$ cat src/rtl/instructie_prefetch.sv
`default_nettype none
// ============================================================================
// Module   : instructie_prefetch
// Purpose  : Instruction fetch stage. It drives the synchronous program ROM
//            address and absorbs the ROM's one-cycle read latency. Fetched
//            words go into a small FIFO, and the decoder drains that FIFO
//            over a valid/ready handshake. A jump request flushes the FIFO
//            and redirects fetching.
// Revision : 1.0 - initial release
// ----------------------------------------------------------------------------
// Ports
//   clock        in   system clock, rising edge
//   reset_n      in   synchronous reset, active-low
//   rom_addr     out  registered fetch address to program_rom
//   rom_data     in   ROM word, one cycle after rom_addr was sampled
//   ins_valid    out  FIFO head holds an instruction
//   ins_ready    in   decoder accepts the head at this edge
//   ins_data     out  head instruction word (0 when empty)
//   ins_pc       out  fetch address of the head word (0 when empty)
//   jump_valid   in   redirect request (flushes, highest priority)
//   jump_target  in   new fetch address
//   fetch_count  out  issue counter (saturating)
//   flush_count  out  jump counter (saturating)
// Configuration
//   PREFETCH_PERF_EN : builds the fetch/flush counters. When it is undefined,
//                      both counter ports are tied to zero.
// ============================================================================
module instructie_prefetch #(
  parameter int                ADDR_W   = 16,
  parameter int                INSTR_W  = 40,
  parameter int                DEPTH    = 4,
  parameter logic [ADDR_W-1:0] RESET_PC = '0
) (
  input  logic               clock,
  input  logic               reset_n,
  output logic [ADDR_W-1:0]  rom_addr,
  input  logic [INSTR_W-1:0] rom_data,
  output logic               ins_valid,
  input  logic               ins_ready,
  output logic [INSTR_W-1:0] ins_data,
  output logic [ADDR_W-1:0]  ins_pc,
  input  logic               jump_valid,
  input  logic [ADDR_W-1:0]  jump_target,
  output logic [15:0]        fetch_count,
  output logic [15:0]        flush_count
);

  localparam int PTR_W = $clog2(DEPTH);
  localparam int CNT_W = PTR_W + 1;
  localparam logic [CNT_W:0] C_DEPTH = (CNT_W + 1)'(DEPTH);

  // Fetch-side state
  logic [ADDR_W-1:0] fetch_pc_q, fetch_pc_d;
  logic              inflight_q, inflight_d;
  logic [ADDR_W-1:0] inflight_pc_q, inflight_pc_d;
  logic              inflight_epoch_q, inflight_epoch_d;
  logic              epoch_q, epoch_d;

  // FIFO state
  logic [INSTR_W-1:0] data_mem_q [DEPTH];
  logic [ADDR_W-1:0]  pc_mem_q   [DEPTH];
  logic [PTR_W-1:0]   wr_ptr_q, wr_ptr_d;
  logic [PTR_W-1:0]   rd_ptr_q, rd_ptr_d;
  logic [CNT_W-1:0]   count_q, count_d;

  logic           issue;
  logic           push;
  logic           pop;
  logic [CNT_W:0] occupancy;

  // An in-flight fetch already owns a FIFO slot. Occupancy is taken before
  // any pop at this edge, so a simultaneous pop does not free a slot early.
  assign occupancy = {1'b0, count_q} + {{CNT_W{1'b0}}, inflight_q};
  assign issue     = !jump_valid && (occupancy < C_DEPTH);

  // The captured word is kept only if no jump happened since it was issued.
  // A jump at this very edge flushes everything, including this word.
  assign push = inflight_q && (inflight_epoch_q == epoch_q) && !jump_valid;

  // A pop at a jump edge is squashed together with the rest of the FIFO.
  assign pop  = ins_valid && ins_ready && !jump_valid;

  always_comb begin
    fetch_pc_d       = fetch_pc_q;
    inflight_d       = issue;
    inflight_pc_d    = inflight_pc_q;
    inflight_epoch_d = inflight_epoch_q;
    epoch_d          = epoch_q ^ jump_valid;
    wr_ptr_d         = wr_ptr_q;
    rd_ptr_d         = rd_ptr_q;
    count_d          = count_q;

    if (jump_valid) begin
      fetch_pc_d = jump_target;
    end else if (issue) begin
      fetch_pc_d = fetch_pc_q + ADDR_W'(1);
    end

    if (issue) begin
      inflight_pc_d    = fetch_pc_q;
      inflight_epoch_d = epoch_q;
    end

    if (jump_valid) begin
      wr_ptr_d = '0;
      rd_ptr_d = '0;
      count_d  = '0;
    end else begin
      if (push) begin
        wr_ptr_d = wr_ptr_q + PTR_W'(1);
      end
      if (pop) begin
        rd_ptr_d = rd_ptr_q + PTR_W'(1);
      end
      case ({push, pop})
        2'b10:   count_d = count_q + CNT_W'(1);
        2'b01:   count_d = count_q - CNT_W'(1);
        default: count_d = count_q;
      endcase
    end
  end

  always_ff @(posedge clock) begin
    if (!reset_n) begin
      fetch_pc_q       <= RESET_PC;
      inflight_q       <= 1'b0;
      inflight_pc_q    <= '0;
      inflight_epoch_q <= 1'b0;
      epoch_q          <= 1'b0;
      wr_ptr_q         <= '0;
      rd_ptr_q         <= '0;
      count_q          <= '0;
    end else begin
      fetch_pc_q       <= fetch_pc_d;
      inflight_q       <= inflight_d;
      inflight_pc_q    <= inflight_pc_d;
      inflight_epoch_q <= inflight_epoch_d;
      epoch_q          <= epoch_d;
      wr_ptr_q         <= wr_ptr_d;
      rd_ptr_q         <= rd_ptr_d;
      count_q          <= count_d;
    end
  end

  // Storage needs no reset: the output mux hides entries that are not valid.
  always_ff @(posedge clock) begin
    if (reset_n && push) begin
      data_mem_q[wr_ptr_q] <= rom_data;
      pc_mem_q[wr_ptr_q]   <= inflight_pc_q;
    end
  end

  assign rom_addr  = fetch_pc_q;
  assign ins_valid = (count_q != '0);
  assign ins_data  = ins_valid ? data_mem_q[rd_ptr_q] : '0;
  assign ins_pc    = ins_valid ? pc_mem_q[rd_ptr_q]   : '0;

`ifdef PREFETCH_PERF_EN
  logic [15:0] fetch_cnt_q;
  logic [15:0] flush_cnt_q;

  always_ff @(posedge clock) begin
    if (!reset_n) begin
      fetch_cnt_q <= '0;
      flush_cnt_q <= '0;
    end else begin
      if (issue && (fetch_cnt_q != 16'hFFFF)) begin
        fetch_cnt_q <= fetch_cnt_q + 16'd1;
      end
      if (jump_valid && (flush_cnt_q != 16'hFFFF)) begin
        flush_cnt_q <= flush_cnt_q + 16'd1;
      end
    end
  end

  assign fetch_count = fetch_cnt_q;
  assign flush_count = flush_cnt_q;
`else
  assign fetch_count = 16'h0000;
  assign flush_count = 16'h0000;
`endif

endmodule
`default_nettype wire

$ cat config.mk
export PLATFORM = ihp-sg13g2
export DESIGN_NAME = instructie_prefetch
export DESIGN_NICKNAME = d
export VERILOG_FILES = /design/src/rtl/instructie_prefetch.sv
export SDC_FILE = /design/constraint.sdc
export NUM_CORES = 1
export LEC_CHECK = 0
export ABC_CLOCK_PERIOD_IN_PS = 3300
export BUFFER_PORTS_ARGS = -buffer_cell sg13g2_buf_2
export CAP_MARGIN = 25
export CORE_ASPECT_RATIO = 0.75
export CORE_MARGIN = 22
export CORE_UTILIZATION = 62
export CTS_CLUSTER_DIAMETER = 80
export DETAILED_ROUTE_END_ITERATION = 8
export GPL_ROUTABILITY_DRIVEN = 0
export PLACE_DENSITY = 0.95
export SLEW_MARGIN = 20
export SYNTH_ARGS = -nofsm -noshare
export SYNTH_HDL_FRONTEND = slang
export SYNTH_SLANG_ARGS = --single-unit
$ cat constraint.sdc
create_clock -name clock -period 3.3 [get_ports clock]
set_input_delay 0 -clock clock [delete_from_list [all_inputs] [get_ports clock]]
set_output_delay 0 -clock clock [all_outputs]
set_load 0.05 [all_outputs]
==> impl_metrics.ini, run 1 <==
[grt]
antenna_found_initial = 0
grt_max_degree = 9
grt_pass1_wl_um = 68600
grt.total_usage = 0.108
overflow = 0
grt_pass1_vias = 8731

[worst_hold_path]
hp-class = in -> reg

[floorplanning]
pin_count = 165
nWellTaps = 0
rows = 43
core-area_um2 = 36000
die_w_um = 265
dieHeight_um = 210
start_util = 0.634
dieArea_um2 = 55800

[timing]
finalSetupTns_ns = 0
slew_violations = 0
slew_headroom = 0.766
min_period_ns = 2.04
setup_slack_ns = 1.26
holdWs_ns = 0.281
fmax_mhz = 490
drv_fanout = 0
skew_ns = 0.00824
fin_crit_sh = 0.619
hold_viol_final = 0
finalSetupViolCount = 0
worst_pin_slew_ns = 0.587
rsz0062_at_grt = no

[synth]
yosysWarnings = 1
netlist_instances = 858
avgSynthCellArea_um2 = 26.6
synth_top_area_frac = 0.576
synth.distinct_cells = 32
syn-cell-area_um2 = 22800
synth_top_area_cell = dfrbpq_1
synth_seq_area_share = 0.576
synth.ff_latch_count = 268
synth.area.top_cells = dfrbpq_1 58%, mux2_1 19%, mux4_1 9.4%, and2_1 3.1%, buf_1 1.9%

[finish]
final_cell_mix = 268 x dfrbpq_1, 268 x tiehi, 241 x mux2_1, 133 x buf_2
num-fill-cells = 1163
area_growth_syn_to_layout_pct = 25.2
postLayoutCoreUtil = 0.794
fin_nets = 1436
diodes = 0
drive_gt1_frac = 0.136
multiInputGateArea_um2 = 8400
seqCellArea_um2 = 13100

[detailed_routing]
metal3WireLength_um = 18200
vias = 8095
dr.pass1.iters = 4
ant_nets = 0
metal2_length_um = 26000
wl_per_cell_um = 33.4
viasPerCell = 5.86
routed_wirelength_um = 46200
metal4_length_um = 1950
drtIter0Drc = 593
drc = 0

[placed_design]
portBuffers = 132
place_ws_ns = 1.36
dpl.hpwl_um = 30800

[setup_path]
cp_max_fo = 8
path_buf_inv = 3
crit_family = buffers and inverters
cp-start-kind = flip-flop
crit_chain = xnor2_1 > and3_2 > nand3_1 > nor2_2 > buf_1 > buf_1 > buf_1 > mux2_1
crit_top_cell = buf_1
worst_setup_path_end_kind = flip-flop
cp.arrival_ns = 2.22
cp_slowest_cell = nor2_2
required_ns = 3.48
cpPeakStageDelay_ns = 0.27
crit_type = reg -> reg

[cts]
ctsResizeCount = 0
htree_levels = 3
clk_pin_slew_ns = 0.03
cts-buffers-inserted = 43
cts-root-buf = buf_8
clock-sinks = 268
cts_tree = done
clk_latency_ns = 0.31
clockBufferDepth = 3

[power_and_ir_drop]
ir_worst_vdd_uv = 3960
p_leak_nw = 712
cellPowerDensity_nw_per_um2 = 292

[status]
status = complete, no violations

[flow_run]
drv_cap = 0
[flip-flops by register name, summed over array words and instances, names as in the netlist, named ones only]
| register | flops |
|---|---|
| inflight_pc_q | 16 |
| data_mem_q | 160 |
| rom_addr | 16 |
| wr_ptr_q | 2 |
| rd_ptr_q | 2 |
| epoch_q | 1 |
| pc_mem_q | 64 |
| inflight_q | 1 |
| count_q | 3 |
| inflight_epoch_q | 1 |
[cells in the mapped netlist]
cell,instances
nand2_1,10
nor2_1,8
a21o_1,1
mux2_1,241
nand4_1,9
buf_8,8
o21ai_1,19
nor3_1,2
a221oi_1,1
nor4_2,1
mux4_1,56
tielo,1
nor2b_1,2
a21oi_1,16
buf_1,59
nor2_2,2
xor2_1,17
and2_1,77
and3_2,1
and4_1,2
tiehi,1
dfrbpq_1,268
nand2b_1,1
and3_1,4
nand3_1,8
inv_4,1
buf_4,10
buf_16,8
inv_1,4
buf_2,11
xnor2_1,6
or3_1,3
[stage by stage]
stage	std cells	area [µm²]	power, W
after floorplan	1156	25000	0.00520
after global placement	1270	25500	0.00531
after detailed placement	1270	25500	0.00534
after CTS	1381	28500	0.00830
after global routing	1381	28500	0.00851
final	1381	28500	0.00834
[per-layer routing]
layer	GRT usage	share of wire	vias up
Metal1	-	-	4058
Metal2	0.289	0.56	3759
Metal3	0.152	0.39	276
Metal4	0.00417	0.042	2
Metal5	0	0.00022	-
[what timing repair did]
action,in CTS,in global routing
hold endpoints to repair,181,0
hold buffers,61,0
setup endpoints to repair,0,0
setup buffers,0,0
[worst reg2reg max path, stage by stage, from the launching register on]
cell and delay [ns]:
dfrbpq_1 0.21, xnor2_1 0.11, and3_2 0.19, nand3_1 0.17
nor2_2 0.27, buf_1 0.23, buf_1 0.26, buf_1 0.28
mux2_1 0.22
[kinds of logic (layout without fill, tap and decap cells)]
| kind of cell | count (synthesis) | count (layout) | synth area share |
|---|---|---|---|
| other cells | 2 | 300 | 0.000636 |
| mux | 297 | 297 | 0.285 |
| xor+xnor | 23 | 23 | 0.0146 |
| flops | 268 | 268 | 0.576 |
| simple gates | 130 | 130 | 0.0535 |
| compound gates | 37 | 37 | 0.0151 |
| buf+inv | 101 | 326 | 0.0551 |
[cell type report]
| type | count | area share |
|---|---|---|
| Multi-Input combinational cell | 487 | 0.294 |
| Inverter | 5 | 0.00114 |
| Tie cell | 300 | 0.0763 |
| Sequential cell | 268 | 0.460 |
| Clock buffer | 49 | 0.0710 |
| Timing Repair Buffer | 271 | 0.0968 |
| Clock inverter | 1 | 0.000381 |
[final timing paths]
path | start | end | slack, ns | depth (start not counted)
setup / recovery | epoch_q | data_mem_q[2][35] | 1.26 | 8
hold / removal | jump_target[1] | rom_addr[1] | 0.28 | 4
setup reg to reg | epoch_q | data_mem_q[2][35] | 1.26 | 8
hold reg to reg | data_mem_q[0][29] | data_mem_q[0][29] | 0.32 | 1
[power by group]
| group | total (W) | internal, W | switching, W |
|---|---|---|---|
| Sequential | 0.00479 | 0.00469 | 0.000103 |
| Combinational | 0.000599 | 0.000323 | 0.000276 |
| Clock | 0.00295 | 0.00196 | 0.000993 |
| Total | 0.00834 | 0.00697 | 0.00137 |
(Power assumes the default switching activity.)
==> run 2, diff against run 1 <==
ABC_CLOCK_PERIOD_IN_PS = 1800   (was 3300)
CORE_UTILIZATION = 52   (was 62)
PLACE_DENSITY = 0.87   (was 0.95)
clock period = 1.8 ns   (was 3.3 ns; I/O delays follow)
==> run 2 against run 1 <==
Net effect:
- sequential cell count did not move
- via count shrank 5.7%
- worst setup slack got worse by 1.2 ns
==> impl_metrics.ini, run 2 (synthesis gave the netlist of run 1 again) <==
[cts]
clk_pin_slew_ns = 0.03
cts_tree = done
cts-buffers-inserted = 43
cts-root-buf = buf_8
htree_levels = 3
clk_latency_ns = 0.31
clock-sinks = 268
clockBufferDepth = 3

[finish]
reg_top3 = data_mem_q x160, pc_mem_q x64
multiInputGateArea_um2 = 8400
postLayoutCoreUtil = 0.670
final_cells = 1397
drive_gt1_frac = 0.146
final_cell_mix = 268 x dfrbpq_1, 268 x tiehi, 241 x mux2_1, 144 x buf_2, 77 x and2_1
area_growth_syn_to_layout_pct = 26.1
num-fill-cells = 1814
largest_reg_flops = 160
seqCellArea_um2 = 13100
diodes = 0
stdcell_area_um2 = 28800
regMostFlops = data_mem_q
fin_nets = 1452

[power_and_ir_drop]
p_leak_nw = 1110
cellPowerDensity_nw_per_um2 = 528
ir_worst_vdd_uv = 11500

[detailed_routing]
metal4_length_um = 777
metal2_length_um = 23100
metal3WireLength_um = 17200
wl_per_cell_um = 29.4
dr.pass1.iters = 4
drtIter0Drc = 326
top_layer_used = Metal4
viasPerCell = 5.46
routed_wirelength_um = 41100
drc = 0
vias = 7633
ant_nets = 0

[placed_design]
portBuffers = 132
dp.cells = 1280
dpl.hpwl_um = 30400
post_dp_cell_area_um2 = 25600

[timing]
holdWs_ns = 0.0726
fin_crit_sh = 0.951
worst_pin_slew_ns = 0.427
skew_ns = 0.00843
finalSetupTns_ns = 0
min_period_ns = 1.71
slew_headroom = 0.830
rsz0062_at_grt = no
drv_fanout = 0
finalSetupViolCount = 0
hold_viol_final = 0
fmax_mhz = 584
slew_violations = 0

[setup_path]
required_ns = 1.99
r2r_end = rom_addr[15]
worst_r2r_path_depth = 7
cp-start-kind = flip-flop
r2r-start = count_q[1]
worst_setup_path_end_kind = flip-flop
cp.arrival_ns = 1.90
cp_max_fo = 8
crit_start = count_q[1]
crit_type = reg -> reg
critPathCapture = rom_addr[15]
r2r_setup_slack_ns = 0.09

[floorplanning]
dieHeight_um = 225
pin_count = 165
rows = 47
core-area_um2 = 42900
die_w_um = 286
dieArea_um2 = 64400
start_util = 0.532
nWellTaps = 0

[worst_hold_path]
hp-class = in -> reg
hold_depth = 4

[flow_run]
drv_cap = 0

[grt]
overflow = 0
antenna_found_initial = 0
grt_pass1_wl_um = 63000
grt.total_usage = 0.0841
grt_pass1_vias = 8536
grt_max_degree = 9

[status]
status = complete, no violations
[run 2: metrics by stage]
stage	total power [W]	setup WS [ns]
after floorplan	0.00953	0.538
after global placement	0.00974	0.373
after detailed placement	0.00977	0.327
after CTS	0.0152	0.119
after global routing	0.0156	0.00293
final	0.0152	0.0884
[run 2: worst min-delay path by stage]
stage	startpoint	end	slack, ns
after detailed placement	jump_target[6]	rom_addr[6]	0.20
final	reset_n	rom_addr[11]	0.07
after floorplan	rom_data[0]	data_mem_q[2][0]	0.13
after global placement	jump_target[6]	rom_addr[6]	0.20
after CTS	reset_n	rom_addr[11]	0.06
after global routing	reset_n	rom_addr[11]	0.08
[run 2: area by class of cell]
cell class	instances	share of cell area
tie	300	0.0757
sequential	268	0.457
inverter	5	0.00114
multi-input combinational	487	0.292
clock buffer	49	0.0705
clock inverter	1	0.000379
timing repair buffer	287	0.103
[run 2: what timing repair did]
action | CTS | global route
gates resized for setup | 0 | 2
hold buffers | 64 | 0
setup buffers | 0 | 3
endpoints found under the hold margin | 181 | 0
endpoints found under the setup margin | 0 | 2
[run 2: report_power, final]
| part | internal (W) | switching, W | total (W) |
|---|---|---|---|
| clock | 0.00359 | 0.00178 | 0.00536 |
| combinational | 0.000600 | 0.000464 | 0.00106 |
| sequential | 0.00859 | 0.000168 | 0.00876 |
| total | 0.0128 | 0.00241 | 0.0152 |
[run 2: layer usage]
layer   up-vias  global-route usage
Metal2     3431               0.215
Metal4        0             0.00100
Metal1     4094                   -
Metal3      108               0.129
Metal5        -                   0
[run 2: critical path, cell delays in order (launching register included)]
cell and delay, ns:
dfrbpq_1 0.24, and3_1 0.15, nor4_2 0.22, buf_4 0.19
nand4_1 0.14, xor2_1 0.14, a21oi_1 0.12, dlygate4sd3_1 0.40
==> run 3, diff against run 2 <==
SETUP_SLACK_MARGIN = 0.15   (was unset)
==> run 3 against run 2 <==
Net effect:
- worst hold slack improved by 0.015 ns
- sequential power barely moved
- utilization fell by 0.12 points
- final cell count fell by 0.36%
- worst setup slack improved by 0.20 ns
- first-iteration DRC count rose by 1.2%
- sequential share of layout area rose by 0.081 points
- sequential cell count did not move
- clock power barely moved
==> impl_metrics.ini, run 3 (synthesis gave the netlist of run 1 again) <==
[flow_run]
drv_cap = 0

[finish]
regMostFlops = data_mem_q
diodes = 0
final_cell_mix = 268 x dfrbpq_1, 268 x tiehi, 241 x mux2_1, 146 x buf_2, 77 x and2_1
fin_nets = 1447
drive_gt1_frac = 0.148
num-fill-cells = 1821
largest_reg_flops = 160
reg_top3 = data_mem_q x160, pc_mem_q x64
area_growth_syn_to_layout_pct = 25.8

[timing]
drv_fanout = 0
skew_ns = 0.00418
min_period_ns = 1.51
finalSetupTns_ns = 0
worst_pin_slew_ns = 0.351
hold_viol_final = 0
finalSetupViolCount = 0
fmax_mhz = 663
fin_crit_sh = 0.838
slew_headroom = 0.860
rsz0062_at_grt = no
slew_violations = 0

[setup_path]
cp_slowest_cell = dfrbpq_1
cpPeakStageDelay_ns = 0.30
required_ns = 1.80
cp-start-kind = flip-flop
path_buf_inv = 3
cp.arrival_ns = 1.51
crit_family = buffers and inverters
cp_max_fo = 7
crit_top_cell = buf_2
crit_chain = buf_2 > buf_4 > mux4_1 > and2_1 > buf_2
crit_type = reg -> out
worst_setup_path_end_kind = output pin

[grt]
grtUsagemetal2 = 0.216
antenna_found_initial = 0
busiest_layer = Metal2
grt.total_usage = 0.0843
use_metal4 = 0.00120
grt_max_degree = 9
gr-usage-metal3 = 0.129
grt_pass1_vias = 8507
overflow = 0
grt_pass1_wl_um = 63100

[floorplanning]
dieHeight_um = 225
rows = 47
die_w_um = 286
core-area_um2 = 42900
nWellTaps = 0
start_util = 0.532
dieArea_um2 = 64400
pin_count = 165

[detailed_routing]
routed_wirelength_um = 41100
viasPerCell = 5.48
vias = 7626
drtIter0Drc = 330
drc = 0
wl_per_cell_um = 29.5
ant_nets = 0
dr.pass1.iters = 4

[placed_design]
dpl.hpwl_um = 30400
portBuffers = 132

[cts]
cts_tree = done
htree_levels = 3
clock-sinks = 268
clk_latency_ns = 0.31
postCtsSetupBuffers = 0
cts-root-buf = buf_8
clk_pin_slew_ns = 0.03
clockBufferDepth = 3
cts-buffers-inserted = 43

[power_and_ir_drop]
p_seq_frac = 0.577
clkPwrFrac = 0.353
p_switching_w = 0.00241
power_w = 0.0152
cellPowerDensity_nw_per_um2 = 529
switching_share = 0.159
p_int_w = 0.0128
p_leak_nw = 1110
p_comb_frac = 0.070
ir_worst_vdd_uv = 11500

[status]
status = complete, no violations

[worst_hold_path]
hp-class = in -> reg
## run 3: changes by cell type in the layout (fill, tap and decap cells not counted), sizes merged
cell / delta
buf: -3
dlygate4sd3: -2
## run 3: worst paths after layout
check	startpoint	endpoint	slack, ns	depth (start not counted)
setup reg to reg	epoch_q	pc_mem_q[3][9]	0.33	7
hold reg to reg	pc_mem_q[1][3]	pc_mem_q[1][3]	0.31	1
setup / recovery	flip-flop	ins_pc[8]	0.29	5
hold / removal	reset_n	rom_addr[11]	0.09	4
## run 3: what timing repair did
| action | CTS | global route |
|---|---|---|
| pin swaps | 0 | 0 |
| endpoints found under the hold margin | 181 | 0 |
| gates resized for setup | 2 | 2 |
| setup endpoints to repair | 3 | 22 |
| hold buffers | 62 | 0 |
## run 3: power by group through the flow
stage          Combinational [W]  Sequential [W]  Clock (W)
5_1_grt                  0.00115         0.00879    0.00561
3_3_place_gp            0.000932         0.00881          0
6_report                 0.00106         0.00876    0.00536
4_1_cts                  0.00104         0.00876    0.00540
2_1_floorplan           0.000734         0.00879          0
3_5_place_dp            0.000948         0.00882          0
## run 3: metal layers
| metal | routed length, µm | vias to the layer above | part of all wire |
|---|---|---|---|
| Metal1 | - | 4088 | - |
| Metal5 | 0 | - | 0 |
| Metal4 | 837 | 0 | 0.020 |
| Metal2 | 23100 | 3422 | 0.56 |
| Metal3 | 17100 | 116 | 0.42 |
## run 3: cell type report
cell class / count / area, µm² / share of cell area
Multi-Input combinational cell: 487 / 8400 / 0.293
Clock inverter: 1 / 10.9 / 0.000379
Timing Repair Buffer: 282 / 2920 / 0.102
Sequential cell: 268 / 13100 / 0.457
Tie cell: 300 / 2180 / 0.0759
Clock buffer: 49 / 2030 / 0.0706
Inverter: 5 / 32.7 / 0.00114
## run 3: tightest hold or removal path, delay by kind of cell
kind                   cells  cell delay (ns)
AOI/OAI and AO/OA          2             0.11
buffers and inverters      2             0.25
## run 3: stage by stage
step / area, µm² / utilization / setup slack, ns / hold slack (ns) / cells
after floorplan: 25000 / - / 0.538 / 0.129 / 1156
after global placement: 25600 / 0.598 / 0.373 / 0.200 / 1280
after detailed placement: 25600 / 0.598 / 0.327 / 0.203 / 1280
after CTS: 28700 / 0.669 / 0.159 / 0.0559 / 1392
after global routing: 28700 / 0.669 / 0.154 / 0.0936 / 1392
final: 28700 / 0.669 / 0.292 / 0.0879 / 1392
